## config.mk

```make
export PLATFORM = asap7
export DESIGN_NAME = display_timings
export DESIGN_NICKNAME = d
export VERILOG_FILES = /design/src/rtl/display_timings.sv
export SDC_FILE = /design/constraint.sdc
export NUM_CORES = 1
export LEC_CHECK = 0
export ABC_AREA = 1
export BUFFER_PORTS_ARGS = -buffer_cell BUFx2_ASAP7_75t_R
export CAP_MARGIN = 10
export CORE_MARGIN = 1.2
export CORE_UTILIZATION = 30
export CORNER = WC
export CTS_BUF_LIST = BUFx8_ASAP7_75t_R
export DETAILED_ROUTE_END_ITERATION = 12
export GPL_ROUTABILITY_DRIVEN = 1
export PLACE_DENSITY = 0.48
export SYNTH_ARGS = -nofsm -noshare
export SYNTH_HDL_FRONTEND = slang
export SYNTH_SLANG_ARGS = --single-unit
```

## constraint.sdc

```tcl
# times in ps, capacitances in fF
create_clock -name clk_pix -period 1020 [get_ports clk_pix]
set_input_delay 102 -clock clk_pix [delete_from_list [all_inputs] [get_ports clk_pix]]
set_output_delay 102 -clock clk_pix [all_outputs]
set_load 0.5 [all_outputs]
```

## src/rtl/display_timings.sv

```systemverilog
// display_timings: raster timing generator for the pixel pipeline.
// Produces signed screen coordinates (negative during blanking), sync
// pulses, data-enable and line/frame start strobes. Every output is a
// register loaded together with the counters, so the flags line up
// exactly with sx/sy.
// Optional build macro DISPLAY_TIMINGS_FRAME_CNT_EN adds a 16-bit
// frame counter output (frame_cnt) that advances on each frame strobe.
module display_timings #(
  parameter int CORDW  = 16,
  parameter int H_RES  = 640,
  parameter int H_FP   = 16,
  parameter int H_SYNC = 96,
  parameter int H_BP   = 48,
  parameter int V_RES  = 480,
  parameter int V_FP   = 10,
  parameter int V_SYNC = 2,
  parameter int V_BP   = 33,
  parameter bit H_POL  = 1'b0,
  parameter bit V_POL  = 1'b0
) (
  input  logic                    clk_pix,
  input  logic                    rst_n,
  input  logic                    ce,
  output logic signed [CORDW-1:0] sx,
  output logic signed [CORDW-1:0] sy,
  output logic                    hsync,
  output logic                    vsync,
  output logic                    de,
  output logic                    line,
  output logic                    frame
`ifdef DISPLAY_TIMINGS_FRAME_CNT_EN
  ,
  output logic [15:0]             frame_cnt
`endif
);

  // Window boundaries, worked out in int and narrowed once.
  localparam int H_STA_I  = -(H_FP + H_SYNC + H_BP);
  localparam int HS_STA_I = H_STA_I + H_FP;
  localparam int HS_END_I = HS_STA_I + H_SYNC;
  localparam int HA_END_I = H_RES - 1;
  localparam int V_STA_I  = -(V_FP + V_SYNC + V_BP);
  localparam int VS_STA_I = V_STA_I + V_FP;
  localparam int VS_END_I = VS_STA_I + V_SYNC;
  localparam int VA_END_I = V_RES - 1;

  localparam logic signed [CORDW-1:0] H_STA  = CORDW'(H_STA_I);
  localparam logic signed [CORDW-1:0] HS_STA = CORDW'(HS_STA_I);
  localparam logic signed [CORDW-1:0] HS_END = CORDW'(HS_END_I);
  localparam logic signed [CORDW-1:0] HA_END = CORDW'(HA_END_I);
  localparam logic signed [CORDW-1:0] V_STA  = CORDW'(V_STA_I);
  localparam logic signed [CORDW-1:0] VS_STA = CORDW'(VS_STA_I);
  localparam logic signed [CORDW-1:0] VS_END = CORDW'(VS_END_I);
  localparam logic signed [CORDW-1:0] VA_END = CORDW'(VA_END_I);
  localparam logic signed [CORDW-1:0] ZERO   = '0;
  localparam logic        [CORDW-1:0] ONE    = CORDW'(1);

  logic signed [CORDW-1:0] sx_q, sx_d;
  logic signed [CORDW-1:0] sy_q, sy_d;
  logic                    hs_q, hs_d;
  logic                    vs_q, vs_d;
  logic                    de_q, de_d;
  logic                    line_q, line_d;
  logic                    frame_q, frame_d;

  // Next counter values and flags decoded from those next values, so the
  // registered flags describe the coordinate loaded alongside them.
  always_comb begin
    sx_d    = sx_q;
    sy_d    = sy_q;
    hs_d    = hs_q;
    vs_d    = vs_q;
    de_d    = de_q;
    line_d  = 1'b0;
    frame_d = 1'b0;
    if (ce) begin
      if (sx_q == HA_END) begin
        sx_d = H_STA;
        sy_d = (sy_q == VA_END) ? V_STA : (sy_q + ONE);
      end else begin
        sx_d = sx_q + ONE;
      end
      hs_d    = (sx_d >= HS_STA && sx_d < HS_END) ? H_POL : ~H_POL;
      vs_d    = (sy_d >= VS_STA && sy_d < VS_END) ? V_POL : ~V_POL;
      de_d    = (sx_d >= ZERO && sx_d <= HA_END && sy_d >= ZERO && sy_d <= VA_END);
      line_d  = (sx_d == H_STA);
      frame_d = (sx_d == H_STA) && (sy_d == V_STA);
    end
  end

  // Counter and output registers; reset parks at the top-left blanking corner.
  always_ff @(posedge clk_pix) begin
    if (!rst_n) begin
      sx_q    <= H_STA;
      sy_q    <= V_STA;
      hs_q    <= ~H_POL;
      vs_q    <= ~V_POL;
      de_q    <= 1'b0;
      line_q  <= 1'b0;
      frame_q <= 1'b0;
    end else begin
      sx_q    <= sx_d;
      sy_q    <= sy_d;
      hs_q    <= hs_d;
      vs_q    <= vs_d;
      de_q    <= de_d;
      line_q  <= line_d;
      frame_q <= frame_d;
    end
  end

  assign sx    = sx_q;
  assign sy    = sy_q;
  assign hsync = hs_q;
  assign vsync = vs_q;
  assign de    = de_q;
  assign line  = line_q;
  assign frame = frame_q;

`ifdef DISPLAY_TIMINGS_FRAME_CNT_EN
  logic [15:0] fcnt_q;

  // Frame counter loads together with the frame strobe, so it already
  // shows the new count while frame is high.
  always_ff @(posedge clk_pix) begin
    if (!rst_n) begin
      fcnt_q <= 16'h0000;
    end else if (frame_d) begin
      fcnt_q <= fcnt_q + 16'h0001;
    end
  end

  assign frame_cnt = fcnt_q;
`endif

endmodule
```

==> metrics.md <==
| Metric | Value |
|---|---|
| Outcome | finished, final reports clean |
| Slew HR | 0.282 |
| Min Clock Period, post-route | 656 ps |
| Core Util, Final | 0.344 |
| Worst Path Arrival | 699 ps |
| Worst-path clk slew | 23 ps |
| Postcts setup bufs | 0 |
| Seq cells post-synth | 37 |
| H-Tree Depth | 2 |
| Sw Pwr | 29.0 uW |
| Reg-to-reg slack, setup | 364 ps |
| Setup Viol. Count Final | 0 |
| Post-synthesis sequential area ratio | 0.229 |
| Tcrit/Tclk final | 0.643 |
| Fmax | 1520 MHz |
| Sequential share of power | 0.411 |
| Crit path cell chain | NOR2x2, NAND2x2, NOR3x2, NAND2x2, BUFx2, NAND2x1, OAI21x1, XOR2x2, NAND3x1, NOR2x1, OAI21x1 |
| Mapped Area | 47.1 um^2 |
| Root buffer cell | BUFx8 |
| Final hold violation count | 0 |
| Top Ports | 40 |
| Worst path top cell family by delay | simple AND/OR/NAND/NOR gates |
| First-pass detailed-route iteration total | 4 |
| Initial Utilization | 0.311 |
| Kind of critical path | flop to flop |
| Sum of buffers and inverters on the critical path | 1 |
| Drt wl/cell | 1.95 um |
| Hold Crit Class | input port to flop |
| Cts repair resizes | 0 |
| Critical path fanouts, max | 19 |
| Worst path max stage delay | 113 ps |
| Top cells by area, synth | DFFHQNx1 (23%), NAND2x1 (11%), NOR2x1 (9.7%) |
| Hold_ws | 76.7 ps |
| Synth area leader | DFFHQNx1 |
| Via count | 3246 |
| Max-cap violation count | 0 |
| # DRC | 0 |
| Clk sink count | 37 |
| Die area | 223 um^2 |
| Die Y | 14.9 um |
| Area grow syn2layout | 10.6% |
| Leakage power | 0.577 uW |
| Max Root-Sink Buffers | 2 |
| CTS tree | built |
| Clock power frac | 0.330 |
| Number of diodes | 0 |
| Gate count of the mapped netlist | 410 |
| Switching share of total power | 0.308 |
| Synth Warn # | 1 |
| Worst Setup End Kind | flop |
| Share of layout cells above drive strength 1 | 0.260 |
| Pin count of the biggest net entering global routing | 36 |
| Unrepaired setup endpoints after global routing | false |
| Post-DRT Antenna Nets | 0 |
| Number of port buffers | 39 |
| GRT Util Overall | 0.0584 |
| Vias/cell | 6.14 |
| Synth Area per Inst | 0.115 um^2 |
| Maximum VDD drop | 481 uV |
| Nets@finish | 441 |
| Total gr overflow | 0 |
| # rows | 45 |
| Final GP Congestion | 0.516 |
| DIE WIDTH | 14.9 um |
| DP HPWL | 803 um |
| DR iter-0 viols | 76 |
| P_int | 64.5 uW |
| Vias in the first global route | 3175 |
| PD cells | 1800 mW/mm^2 |
| Setup TNS | 0 ps |
| Worst clock skew | 3.07 ps |
| Hold_buf cts | 0 |
| Core ar. | 152 um^2 |
| Logic pwr share | 0.259 |
| Max Transition Viols Final | 0 |
| Required @ worst endpoint | 1063 ps |
| Top-area cell type share of the netlist area | 0.229 |
| Power Total | 94.0 uW |
| Global-route wire length before repair | 1650 um |
| DRT Wirelength | 1030 um |
| Post-Syn Nets | 413 |
| Commonest non-fill, non-tap cells in the layout | NAND2x1 (58), NOR2x1 (52), AO21x1 (47), INVx1 (45), BUFx2 (41) |
| Distinct cells, synth | 32 |
| Worst setup SP type | flop |
| Slowest stage cell, crit path | BUFx2 |
| Commonest non-fill, non-tap cell in the layout | NAND2x1 |
| Num CTS Buffers | 5 |
| Worst Tran Pin Value | 230 ps |
| Clock Latency Late Sink | 69 ps |
==> path summary, 6_finish.rpt <==
path               from  endpoint  cells after the start
setup reg to reg  sx[0]     vsync                     11
hold / removal    rst_n     sy[7]                      2
setup / recovery  sx[0]     vsync                     11
hold reg to reg      de        de                      3
==> cell type report <==
cell class | count | area (um^2)
Clock buffer | 7 | 1.22
Multi-Input combinational cell | 300 | 31.9
Timing Repair Buffer | 41 | 2.99
Clock inverter | 1 | 0.0583
Tap cell | 90 | 2.62
Sequential cell | 37 | 10.8
Inverter | 53 | 2.55
Fill cell | 762 | 99.4
==> power groups by stage <==
stage	Clock (uW)	Combinational, uW	Sequential [uW]
floorplan	0	21.7	38.7
global placement	0	24.7	39.8
detailed placement	0	24.6	39.8
CTS	31.6	24.7	38.7
global route	32.7	25.9	38.9
finish	31.0	24.3	38.7
==> cell families after synthesis <==
group                     after synthesis  synth area share
and+or+nand+nor                       175             0.384
DFF                                    37             0.229
buffers and inverters                  73            0.0941
AOI/OAI and AO/OA                     110             0.242
xor gates and xnor gates               15            0.0511
==> metal layers <==
| metal | track usage | routed length, um |
|---|---|---|
| M5 | 0.0169 | 28 |
| M2 | 0.136 | 464 |
| M6 | 0 | 0 |
| M3 | 0.113 | 492 |
| M7 | 0 | 0 |
| M4 | 0.0164 | 47 |
==> synth_stat cells <==
cell,n
NOR3x1,7
DFFHQNx1,37
BUFx6f,2
AND3x1,4
OA21x2,6
BUFx4f,2
AND2x2,17
NOR2x1,52
AOI21x1,27
OR3x1,1
XOR2x2,14
BUFx12f,1
XNOR2x2,1
AND4x1,1
BUFx2,14
INVx1,46
OA211x2,1
INVx4,3
INVx2,2
BUFx3,1
AOI22x1,1
NAND2x2,8
INVx3,2
OR4x1,1
NAND2x1,58
OR2x2,2
OAI21x1,27
NOR3x2,1
NOR2x2,7
AO32x1,1
AO21x1,47
NAND3x1,16
==> registers in the layout, summed over array words and instances, names as in the netlist <==
register / cells
sx: 16
de: 1
vsync: 1
sy: 16
frame: 1
line: 1
hsync: 1
==> through the flow <==
stage | instances | instance area [um^2] | worst slack (ps)
detailed placement | 521 | 50.9 | 361
finish | 529 | 52.1 | 364
floorplan | 410 | 47.1 | 521
CTS | 529 | 52.1 | 358
global placement | 521 | 50.9 | 373
global route | 529 | 52.1 | 329
Power figures use the tool's default switching activity.
